`src/rtl/noc_port_arbiter.sv`:
```
// -----------------------------------------------------------------------------
// noc_port_arbiter
//   Round-robin arbiter for one mesh-router output link. Up to NUM_REQ input
//   stages compete for a single FLIT_W-bit link; at most one flit per cycle is
//   granted and registered onto the link. Downstream flow control is
//   credit-based: each grant consumes a credit, each credit_return refunds one.
//
//   Ports
//     clk, rst_n      clock (rising edge) and async active-low reset
//     en              1 = grants allowed (takes effect from the next cycle)
//     req_valid       per-requester flit-present flags
//     req_flit        packed flits, requester i at [i*FLIT_W +: FLIT_W]
//     req_ready       one-hot grant (combinational), flit consumed this cycle
//     out_valid       one-cycle pulse: out_flit is being sent downstream
//     out_flit        registered winning flit
//     credit_return   downstream released one buffer slot
//     credit_cnt      credits currently available
//     grant_id        index of the most recently granted requester
//     credit_err      sticky: a credit was returned while already at CREDITS
// -----------------------------------------------------------------------------
module noc_port_arbiter #(
    parameter int unsigned NUM_REQ = 5,
    parameter int unsigned FLIT_W  = 11,
    parameter int unsigned CREDITS = 4
) (
    input  logic                             clk,
    input  logic                             rst_n,
    input  logic                             en,
    input  logic [NUM_REQ-1:0]               req_valid,
    input  logic [NUM_REQ*FLIT_W-1:0]        req_flit,
    output logic [NUM_REQ-1:0]               req_ready,
    output logic                             out_valid,
    output logic [FLIT_W-1:0]                out_flit,
    input  logic                             credit_return,
    output logic [$clog2(CREDITS+1)-1:0]     credit_cnt,
    output logic [$clog2(NUM_REQ)-1:0]       grant_id,
    output logic                             credit_err
);

    localparam int unsigned CNT_W = $clog2(CREDITS + 1);
    localparam int unsigned ID_W  = $clog2(NUM_REQ);

    typedef enum logic [1:0] {
        IDLE  = 2'd0,
        RUN   = 2'd1,
        STALL = 2'd2
    } state_e;

    state_e              state_q, state_d;
    logic [ID_W-1:0]     ptr_q, ptr_d;
    logic [CNT_W-1:0]    credit_cnt_q, credit_cnt_d;
    logic                credit_err_q, credit_err_d;
    logic                out_valid_q, out_valid_d;
    logic [FLIT_W-1:0]   out_flit_q, out_flit_d;
    logic [ID_W-1:0]     grant_id_q, grant_id_d;

    logic                win_found;
    logic [ID_W-1:0]     win_idx;
    logic                grant_c;

    // ---------------------------------------------------------------------
    // Round-robin search: first valid requester starting at ptr_q, wrapping.
    // ---------------------------------------------------------------------
    always_comb begin : p_search
        int unsigned j;
        win_found = 1'b0;
        win_idx   = '0;
        j         = 0;
        for (int unsigned k = 0; k < NUM_REQ; k++) begin
            j = 32'(ptr_q) + k;
            if (j >= NUM_REQ) begin
                j = j - NUM_REQ;
            end
            if (!win_found && req_valid[ID_W'(j)]) begin
                win_found = 1'b1;
                win_idx   = ID_W'(j);
            end
        end
    end

    // ---------------------------------------------------------------------
    // FSM: state register.
    // ---------------------------------------------------------------------
    always_ff @(posedge clk or negedge rst_n) begin
        if (!rst_n) begin
            state_q <= IDLE;
        end else begin
            state_q <= state_d;
        end
    end

    // ---------------------------------------------------------------------
    // FSM: next state. The registered state reflects the en sampled at the
    // previous edge together with the credit count that is now registered.
    // ---------------------------------------------------------------------
    always_comb begin
        state_d = state_q;
        if (!en) begin
            state_d = IDLE;
        end else if (credit_cnt_d == '0) begin
            state_d = STALL;
        end else begin
            state_d = RUN;
        end
    end

    // ---------------------------------------------------------------------
    // FSM: outputs. Grants only in RUN, so a same-cycle credit_return can
    // never unblock a STALL; reset forces IDLE and therefore req_ready=0.
    // ---------------------------------------------------------------------
    always_comb begin
        grant_c   = 1'b0;
        req_ready = '0;
        if (state_q == RUN && win_found) begin
            grant_c   = 1'b1;
            req_ready = NUM_REQ'(1) << win_idx;
        end
    end

    // ---------------------------------------------------------------------
    // Link register, pointer and grant id update.
    // ---------------------------------------------------------------------
    always_comb begin
        out_valid_d = 1'b0;
        out_flit_d  = out_flit_q;
        grant_id_d  = grant_id_q;
        ptr_d       = ptr_q;
        if (grant_c) begin
            out_valid_d = 1'b1;
            out_flit_d  = req_flit[32'(win_idx)*FLIT_W +: FLIT_W];
            grant_id_d  = win_idx;
            if (32'(win_idx) == NUM_REQ - 1) begin
                ptr_d = '0;
            end else begin
                ptr_d = win_idx + ID_W'(1);
            end
        end
    end

    // ---------------------------------------------------------------------
    // Credit counter: grant consumes, return refunds, both cancel out.
    // A lone return at full count is dropped and flagged.
    // ---------------------------------------------------------------------
    always_comb begin
        credit_cnt_d = credit_cnt_q;
        credit_err_d = credit_err_q;
        unique case ({grant_c, credit_return})
            2'b10: credit_cnt_d = credit_cnt_q - CNT_W'(1);
            2'b01: begin
                if (credit_cnt_q == CNT_W'(CREDITS)) begin
                    credit_err_d = 1'b1;
                end else begin
                    credit_cnt_d = credit_cnt_q + CNT_W'(1);
                end
            end
            default: ;
        endcase
    end

    always_ff @(posedge clk or negedge rst_n) begin
        if (!rst_n) begin
            ptr_q        <= '0;
            credit_cnt_q <= CNT_W'(CREDITS);
            credit_err_q <= 1'b0;
            out_valid_q  <= 1'b0;
            out_flit_q   <= '0;
            grant_id_q   <= '0;
        end else begin
            ptr_q        <= ptr_d;
            credit_cnt_q <= credit_cnt_d;
            credit_err_q <= credit_err_d;
            out_valid_q  <= out_valid_d;
            out_flit_q   <= out_flit_d;
            grant_id_q   <= grant_id_d;
        end
    end

    assign out_valid  = out_valid_q;
    assign out_flit   = out_flit_q;
    assign credit_cnt = credit_cnt_q;
    assign credit_err = credit_err_q;
    assign grant_id   = grant_id_q;

endmodule

```
`config.mk`:
```
export PLATFORM = ihp-sg13g2
export DESIGN_NAME = noc_port_arbiter
export DESIGN_NICKNAME = d
export VERILOG_FILES = /design/src/rtl/noc_port_arbiter.sv
export SDC_FILE = /design/constraint.sdc
export NUM_CORES = 1
export LEC_CHECK = 0
export BUFFER_PORTS_ARGS = -buffer_cell sg13g2_buf_2
export CAP_MARGIN = 10
export CORE_AREA = 35 35 126 129
export DETAILED_ROUTE_END_ITERATION = 7
export DIE_AREA = 0 0 161 164
export PLACE_DENSITY = 0.82
export SLEW_MARGIN = 20
export SYNTH_ARGS = -nofsm -noshare
export SYNTH_HDL_FRONTEND = slang
export SYNTH_SLANG_ARGS = --single-unit
export TNS_END_PERCENT = 5
```
`constraint.sdc`:
```
create_clock -name clk -period 2.4 [get_ports clk]
set_input_delay 0.36 -clock clk [delete_from_list [all_inputs] [get_ports clk]]
set_output_delay 0.36 -clock clk [all_outputs]
set_load 0.01 [all_outputs]
```
==> impl_metrics.yaml, run 1 <==
die:
  placementRows: 24
  design.core.area_um2: 8230
  pin_count: 88
  well_tap_count: 0
  design.die.area_um2: 26400
  floorplan.die.width_um: 161
  floorplan.initialDensity: 0.526
  die_height_um: 164
synth:
  synth_nets: 382
  post-synth-top-count-cell: "sg13g2_a22oi_1"
  netlist_area_um2: 4330
  yosys_most_used_dff: "sg13g2_dfrbpq_1"
  yosys.cell_types.count: 34
  yosysWarningCount: 1
  post_synth_main_area_contributors: "sg13g2_dfrbpq_1 27%, sg13g2_mux2_1 11%, sg13g2_a22oi_1 7.0%"
  synth_top_area_frac: 0.271
  yosysSeqAreaShare: 0.271
  postSynthCellCount: 318
  post_synth_most_frequent_cells: "28 x sg13g2_a22oi_1, 27 x sg13g2_mux2_1, 25 x sg13g2_inv_1"
  yosys_register_bits: 24
  synth_top_area_cell: "sg13g2_dfrbpq_1"
  syn_area_cell_um2: 13.6
drt:
  dr.first_iter.drc_count: 221
  wl_metal4_um: 641
  vias_per_cell: 6.52
  detail_route.drc_violations: 0
  drt-wirelength-per-cell_um: 28.9
  detailedRoute.firstPassIterationCount: 4
  post_drt_antenna_nets: 0
  detail_route.wirelength_um: 12500
  route.metal3.wl_um: 6250
  routedLengthmetal2_um: 5600
  detailroute.via_count: 2822
  highest_layer: "Metal5"
sta:
  timing.slew.headroom: 0.899
  finClkSkew_ns: 0.00422
  pnr_worst_setup_slack_ns: 0.118
  setup_violations: 0
  maxClockFrequency_mhz: 438
  report.final.slew_viol_count: 0
  timing.hold.ws_ns: 0.284
  finalSetupTns_ns: 0
  final_min_period_over_clock_period: 0.951
  drv_fanout: 0
  rsz0062_at_grt: "yes"
  post-route-min-period_ns: 2.28
  tightest_slew_ns: 0.253
  timing_hold_violations_final: 0
placed_design:
  final_gp_congestion: 0.646
  io_port_bufs: 87
  placement.setup.worst_slack_ns: 0.115
  place_hpwl_um: 10600
cells_and_area:
  register_area_um2: 1180
  fraction_of_final_layout_cells_with_drive_strength_greater_than_1: 0.279
  finish.net_count: 499
  antennaDiodeCount: 0
  syn_to_final_growth_pct: 20.9
  layout.filler_cells: 405
  multi_input_comb_area_um2: 2670
critical_path:
  crit_path_end_kind: "primary output"
  reg2reg_from: "ptr_q[1]"
  highest_fanout_seen_on_the_critical_path: 8
  timing.critical_path.from_type: "flip-flop"
  r2r_cells: 14
  timing.critical_path.mode_cell: "sg13g2_buf_2"
  worstPathArrival_ns: 1.92
  worst_setup_path_startpoint: "ptr_q[1]"
  worst-setup-path-type: "reg2out"
  r2r_setup_slack_ns: 0.24
  cp_cell_sequence: "buf_2, buf_2, nor2b_1, a221oi_1, a21oi_1, a221oi_1, or4_1, and4_1, nand3_1, nor2_1, buf_2"
  cpMaxStageDelayCell: "sg13g2_dfrbpq_2"
  worstSetupEndpoint: "req_ready[0]"
  rr_endpoint: "out_flit[4]"
  cp_data_required_time_ns: 2.04
  critPathMaxStageDelay_ns: 0.23
grt:
  grt_pass1_wl_um: 18300
  global_route.overflow_total: 0
  first_global_vias: 2718
  grt_max_degree: 9
  grt_antenna_before_repair: 0
  groute.usage.overall: 0.0609
cts:
  cts.sinks: 24
  cts_hold_repair.buffers: 0
  cts.clk_slew.worst_paths_ns: 0.04
  clkLatencyLatePin_ns: 0.19
  tritoncts.num_buffers: 5
  cts.root.buffer_cell: "sg13g2_buf_4"
  cts_max_level: 2
  tritoncts: "built"
  max-clock-path-buffers: 2
run:
  number_of_violations_of_the_max_capacitance_limit: 0
power_and_ir_drop:
  max-vdd-ir-drop_mv: 19.8
  power_uw: 3030
  power.leakage_uw: 0.223
  power.density_cell_area_nw_per_um2: 578
run_status:
  run_status: "finished, final reports clean"
min_path:
  worst_hold_path_type: "reg2reg"
## layout make-up
cell class              count  area share
inverters                  25      0.0263
repair buffers            136       0.225
multi-input cells         243       0.510
flip-flops and latches     24       0.225
clock buffers               5      0.0139
## worst min-delay path by stage
stage	start	endpoint	slack [ns]	cells past startpoint
finish	credit_err	credit_err	0.28	1
global route	credit_err	credit_err	0.30	1
CTS	credit_err	credit_err	0.29	1
detailed placement	credit_err	credit_err	0.28	1
global placement	credit_err	credit_err	0.28	1
floorplan	credit_err	credit_err	0.29	1
## sequential cells by signal (all words and copies together), names as in the netlist
name	flops
out_flit	11
credit_err	1
ptr_q	3
state_q	2
grant_id	3
out_valid	1
credit_cnt	3
## critical path, delay by kind of cell (launching register included)
kind                   cells  cell delay, ns
buffers and inverters      3            0.37
DFF                        1            0.23
AOI/OAI and AO/OA          3            0.47
and+or+nand+nor            5            0.65
## per-stage QoR
step,instance area (um2),util,instances
2_1_floorplan,4330,-,318
4_1_cts,5150,0.626,428
6_report,5240,0.636,433
3_3_place_gp,5080,0.617,423
3_5_place_dp,5080,0.617,423
5_1_grt,5240,0.636,433
## metal layers
layer,track usage,vias up
Metal1,-,1386
Metal2,0.138,1294
Metal3,0.109,140
Metal4,0.000340,2
Metal5,0,-
## where the power goes
group	internal (uW)	switching, uW
registers	824	81.3
logic	860	1100
clock network	76.8	81.1
total	1760	1270
## kinds of logic (layout without fill, tap and decap cells)
family / count (synthesis) / after routing / synth area share
flip-flops: 24 / 24 / 0.271
multiplexers: 28 / 28 / 0.118
buffers and inverters: 51 / 166 / 0.118
XOR/XNOR: 3 / 3 / 0.0101
AO/OA/AOI/OAI: 90 / 90 / 0.218
AND/OR/NAND/NOR: 122 / 122 / 0.264
## layout by cell type, fill, tap and decap left out
cell and n:
sg13g2_buf_1 35, sg13g2_nand4_1 2, sg13g2_nor4_1 4, sg13g2_or2_2 1, sg13g2_nand2b_1 8, sg13g2_or4_1 2
sg13g2_a21o_1 7, sg13g2_nor2b_2 4, sg13g2_xnor2_1 3, sg13g2_nand2b_2 1, sg13g2_nor2b_1 10, sg13g2_a22oi_1 28
sg13g2_buf_2 100, sg13g2_nor4_2 2, sg13g2_or2_1 6, sg13g2_and4_1 4, sg13g2_nand2_2 1, sg13g2_dfrbpq_1 23
sg13g2_mux2_2 1, sg13g2_nand3b_1 2, sg13g2_inv_2 1, sg13g2_a21oi_1 24, sg13g2_and2_1 9, sg13g2_mux2_1 27
sg13g2_nand2_1 22, sg13g2_nor3_1 4, sg13g2_nor2_1 21, sg13g2_nor3_2 3, sg13g2_o21ai_1 21, sg13g2_and3_1 3
sg13g2_inv_1 24, sg13g2_or3_1 3, sg13g2_nand3_1 10, sg13g2_buf_4 6, sg13g2_a221oi_1 10, sg13g2_dfrbpq_2 1
## timing repair
action / 4_1_cts / 5_1_grt
setup buffers: 0 / 5
endpoints found under the setup margin: 1 / 10
pin swaps: 0 / 6
gates resized for setup: 1 / 12
Power figures use the tool's default switching activity.
==> run 2, diff against run 1 <==
- ABC_AREA: not set -> 1
- CORE_AREA: 35 35 126 129 -> 35 35 141 144
- DIE_AREA: 0 0 161 164 -> 0 0 176 179
- PLACE_DENSITY: 0.82 -> not set
==> impl_metrics.yaml, run 2 <==
grt:
  first_global_vias: 2745
  grt_antenna_before_repair: 0
  groute.usage.overall: 0.0533
  grt_pass1_wl_um: 18600
  grt_max_degree: 9
  global_route.overflow_total: 0
drt:
  vias_per_cell: 5.56
  dr.first_iter.drc_count: 100
  post_drt_antenna_nets: 0
  route.metal3.wl_um: 6220
  wl_metal4_um: 220
  routedLengthmetal2_um: 6410
  detail_route.drc_violations: 0
  detail_route.wirelength_um: 12900
  drt-wirelength-per-cell_um: 26.7
  detailedRoute.firstPassIterationCount: 4
  detailroute.via_count: 2673
cells_and_area:
  fin_area_um2: 5230
  antennaDiodeCount: 0
  finish.net_count: 547
  layout.cells.most_common_list: "91 x sg13g2_buf_2, 83 x sg13g2_nand3_1, 75 x sg13g2_nand2_1"
  layout.filler_cells: 751
  fraction_of_final_layout_cells_with_drive_strength_greater_than_1: 0.364
  utilization: 0.468
  syn_to_final_growth_pct: 19.7
  largest_register_ff_count: 11
  most_common_cell_after_layout_fill_and_taps_aside: "sg13g2_buf_2"
cts:
  cts_max_level: 2
  max-clock-path-buffers: 2
  cts.clk_slew.worst_paths_ns: 0.04
  clkLatencyLatePin_ns: 0.19
  cts.root.buffer_cell: "sg13g2_buf_4"
  tritoncts.num_buffers: 5
  cts.sinks: 24
  cts_hold_repair.buffers: 0
  tritoncts: "built"
critical_path:
  cp_top_family: "simple AND/OR/NAND/NOR gates"
  worstPathArrival_ns: 1.92
  cp_cell_sequence: "nand2_1, nand3_1, buf_1, nand3_1, a21oi_1, nand2_2, a21oi_2, nand3_1, buf_1, nor2b_1, nor2_1, nand2_2, nand2_1, nor2_1, buf_2"
  r2r_cells: 17
  buffers_and_inverters_on_the_worst_path: 3
  r2r_setup_slack_ns: 0.22
  crit_path_end_kind: "primary output"
  timing.critical_path.from_type: "flip-flop"
  timing.critical_path.mode_cell: "sg13g2_nand3_1"
  highest_fanout_seen_on_the_critical_path: 8
  cpMaxStageDelayCell: "sg13g2_dfrbpq_2"
  worstSetupPathDepth: 15
  cp_data_required_time_ns: 2.04
  critPathMaxStageDelay_ns: 0.27
  rr_endpoint: "out_flit[10]"
  worst-setup-path-type: "reg2out"
  worstSetupEndpoint: "req_ready[1]"
  reg2reg_from: "ptr_q[1]"
  worst_setup_path_startpoint: "ptr_q[1]"
die:
  floorplan.die.width_um: 176
  placementRows: 28
  design.core.area_um2: 11200
  pin_count: 88
  well_tap_count: 0
  floorplan.initialDensity: 0.391
  design.die.area_um2: 31500
  die_height_um: 179
sta:
  timing.hold.ws_ns: 0.287
  final_min_period_over_clock_period: 0.952
  tightest_slew_ns: 0.370
  setup_violations: 0
  timing.slew.headroom: 0.852
  drv_fanout: 0
  maxClockFrequency_mhz: 438
  finClkSkew_ns: 0.000833
  rsz0062_at_grt: "yes"
  report.final.slew_viol_count: 0
  timing_hold_violations_final: 0
  post-route-min-period_ns: 2.28
run:
  number_of_violations_of_the_max_capacitance_limit: 0
synth:
  syn_area_cell_um2: 11.7
  postSynthCellCount: 374
  netlist_area_um2: 4370
  yosysWarningCount: 1
  post_synth_main_area_contributors: "sg13g2_dfrbpq_1 27%, sg13g2_nand3_1 17%, sg13g2_nand2_1 12%"
  synth_top_area_frac: 0.269
  yosys_register_bits: 24
  yosys.cell_types.count: 26
  yosysSeqAreaShare: 0.269
  post_synth_most_frequent_cells: "83 x sg13g2_nand3_1, 75 x sg13g2_nand2_1, 40 x sg13g2_nand2_2"
  synth_nets: 438
  post-synth-top-count-cell: "sg13g2_nand3_1"
  synth_top_area_cell: "sg13g2_dfrbpq_1"
  yosys_most_used_dff: "sg13g2_dfrbpq_1"
min_path:
  worst_hold_path_type: "reg2reg"
placed_design:
  place_area_um2: 5070
  final_gp_congestion: 0.598
  io_port_bufs: 87
  place_hpwl_um: 11000
run_status:
  run_status: "finished, final reports clean"
[run 2: cell families (layout without fill, tap and decap cells)]
| logic type | after synthesis | in the layout | synth area share |
|---|---|---|---|
| and+or+nand+nor | 282 | 282 | 0.577 |
| AOI/OAI and AO/OA | 23 | 23 | 0.0524 |
| DFF | 24 | 24 | 0.269 |
| buffers and inverters | 44 | 151 | 0.0977 |
| xor gates and xnor gates | 1 | 1 | 0.00333 |
[run 2: worst register-to-register path, stage by stage, from the launching register on]
cell             delay, ns
sg13g2_dfrbpq_2       0.27
sg13g2_nand2_1        0.13
sg13g2_nand3_1        0.13
sg13g2_buf_1          0.09
sg13g2_nand3_1        0.06
sg13g2_a21oi_1        0.09
sg13g2_nand2_2        0.10
sg13g2_a21oi_2        0.12
sg13g2_nand3_1        0.16
sg13g2_nor2b_1        0.10
sg13g2_nor2_2         0.06
sg13g2_nand2_2        0.09
sg13g2_buf_1          0.16
sg13g2_buf_1          0.20
sg13g2_nand3_1        0.13
sg13g2_nand3_1        0.08
sg13g2_nor2_2         0.05
sg13g2_nor2b_2        0.04
[run 2: worst min-delay path by stage]
stage / from / to / depth (start not counted)
CTS: credit_err / credit_err / 1
finish: credit_err / credit_err / 1
detailed placement: credit_err / credit_err / 1
floorplan: credit_err / credit_err / 1
global route: credit_err / credit_err / 1
global placement: credit_err / credit_err / 1
[run 2: through the flow]
stage,instances,setup WS [ns],TNS (ns)
after CTS,473,0.0683,0
after global routing,481,-0.0451,-0.0999
after global placement,468,0.231,0
after floorplan,374,0.560,0
final,481,0.116,0
after detailed placement,468,0.170,0
[run 2: repair_timing]
item | CTS | global route
setup endpoints to repair | 1 | 5
resized for setup | 1 | 6
setup buffers | 0 | 8
pin swaps | 0 | 5
[run 2: routing by layer]
layer / global-route usage / part of all wire / vias to the layer above
Metal3: 0.0925 / 0.48 / 45
Metal1: - / - / 1444
Metal4: 0 / 0.017 / 0
Metal5: 0 / 0 / -
Metal2: 0.124 / 0.50 / 1184
[run 2: cell type report]
cell class	count	area [um2]	area share
timing repair buffer	117	1020	0.195
clock buffer	5	72.6	0.0139
inverter	29	185	0.0354
sequential	24	1180	0.226
multi-input combinational	306	2770	0.530
Power of run 2 is not shown: default switching activity piles up to over one toggle a cycle in this logic, so the estimate is an artifact.
==> run 3, diff against run 2 <==
- CAP_MARGIN: 10 -> not set
- SETUP_SLACK_MARGIN: not set -> 0.15
==> impl_metrics.yaml, run 3 (synthesis gave the netlist of run 2 again) <==
sta:
  drv_fanout: 0
  maxClockFrequency_mhz: 463
  tightest_slew_ns: 0.341
  report.final.slew_viol_count: 0
  setup_violations: 0
  final_min_period_over_clock_period: 0.900
  finClkSkew_ns: 0.000821
  rsz0062_at_grt: "yes"
  timing_hold_violations_final: 0
  post-route-min-period_ns: 2.16
  timing.slew.headroom: 0.864
  finalSetupTns_ns: 0
cells_and_area:
  largest_register_ff_count: 11
  antennaDiodeCount: 0
  most_common_cell_after_layout_fill_and_taps_aside: "sg13g2_buf_2"
  layout.cells.most_common_list: "95 x sg13g2_buf_2, 83 x sg13g2_nand3_1, 72 x sg13g2_nand2_1"
  syn_to_final_growth_pct: 26.1
  finish.net_count: 577
  fraction_of_final_layout_cells_with_drive_strength_greater_than_1: 0.374
grt:
  groute.usage.overall: 0.0533
  grt_antenna_before_repair: 0
  first_global_vias: 2756
  grt_max_degree: 9
  grt_pass1_wl_um: 18600
  global_route.overflow_total: 0
cts:
  cts.clk_slew.worst_paths_ns: 0.04
  tritoncts.num_buffers: 5
  cts_max_level: 2
  max-clock-path-buffers: 2
  cts.root.buffer_cell: "sg13g2_buf_4"
  cts.sinks: 24
  cts_hold_repair.buffers: 0
  tritoncts: "built"
  clkLatencyLatePin_ns: 0.19
placed_design:
  place_hpwl_um: 11000
  final_gp_congestion: 0.598
  io_port_bufs: 87
drt:
  detailedRoute.firstPassIterationCount: 4
  drt-wirelength-per-cell_um: 25.9
  wl_metal4_um: 218
  post_drt_antenna_nets: 0
  vias_per_cell: 5.46
  route.metal3.wl_um: 6300
  routedLengthmetal2_um: 6720
  dr.first_iter.drc_count: 112
  detail_route.drc_violations: 0
  detail_route.wirelength_um: 13200
  detailroute.via_count: 2788
die:
  design.die.area_um2: 31500
  die_height_um: 179
  pin_count: 88
  design.core.area_um2: 11200
  floorplan.initialDensity: 0.391
  floorplan.die.width_um: 176
  placementRows: 28
  well_tap_count: 0
critical_path:
  worst-setup-path-type: "reg2out"
  r2r_cells: 23
  timing.critical_path.mode_cell: "sg13g2_nor2_1"
  cp_cell_sequence: "inv_2, nand2_2, nand3_1, and2_1, nor2_1, nor2_1, o21ai_1, nand3_1, buf_2, nor2_1, nor2b_2, buf_4, a21oi_2, buf_2"
  highest_fanout_seen_on_the_critical_path: 8
  critPathMaxStageDelay_ns: 0.22
  crit_path_end_kind: "primary output"
  worstPathArrival_ns: 1.80
  cp_data_required_time_ns: 2.04
  timing.critical_path.from_type: "flip-flop"
  cpMaxStageDelayCell: "sg13g2_dfrbpq_2"
run:
  number_of_violations_of_the_max_capacitance_limit: 0
min_path:
  timing.hold.worst_path_depth: 1
  worst_hold_path_type: "reg2reg"
run_status:
  run_status: "finished, final reports clean"
## run 3: changes by cell type in the layout (fill, tap and decap cells not counted), sizes merged
| cell | change |
|---|---|
| buf | +30 |
## run 3: area by class of cell
class,instances,area (um2)
fillers,741,5670
clock buffers,5,72.6
repair buffers,147,1270
flip-flops and latches,24,1180
multi-input cells,306,2790
inverters,29,187
## run 3: per-layer routing
| layer | track usage | share of wire |
|---|---|---|
| Metal5 | 0 | 0 |
| Metal3 | 0.0927 | 0.48 |
| Metal4 | 0 | 0.016 |
| Metal2 | 0.124 | 0.51 |
## run 3: worst max-delay path, delay by kind of cell (launching register included)
family,cells,cell delay (ns)
flops,1,0.22
buf+inv,4,0.40
simple gates,8,0.73
compound gates,2,0.27
## run 3: worst paths after layout
check                      startpoint           end  slack, ns
min                        credit_err    credit_err       0.29
max in group asynchronous       rst_n      ptr_q[0]       1.48
max                          ptr_q[0]  req_ready[4]       0.24
max reg2reg                  ptr_q[0]   out_flit[3]       0.29
min reg2reg                credit_err    credit_err       0.29
min in group asynchronous       rst_n   out_flit[5]       0.40
## run 3: repair_timing
action / CTS / global route
pin swaps: 2 / 8
setup buffers: 5 / 33
setup endpoints to repair: 5 / 15
endpoints found under the hold margin: 0 / 0
resized for setup: 3 / 20
## run 3: metrics by stage
stage	utilization	setup WS, ns	std cells	hold slack (ns)	instance area [um2]
finish	0.492	0.241	511	0.287	5500
detailed placement	0.454	0.170	468	0.281	5070
global route	0.492	0.108	511	0.306	5500
floorplan	-	0.560	374	0.289	4370
CTS	0.464	0.149	478	0.294	5190
global placement	0.454	0.231	468	0.277	5070
Power of run 3 is left out for the same reason.
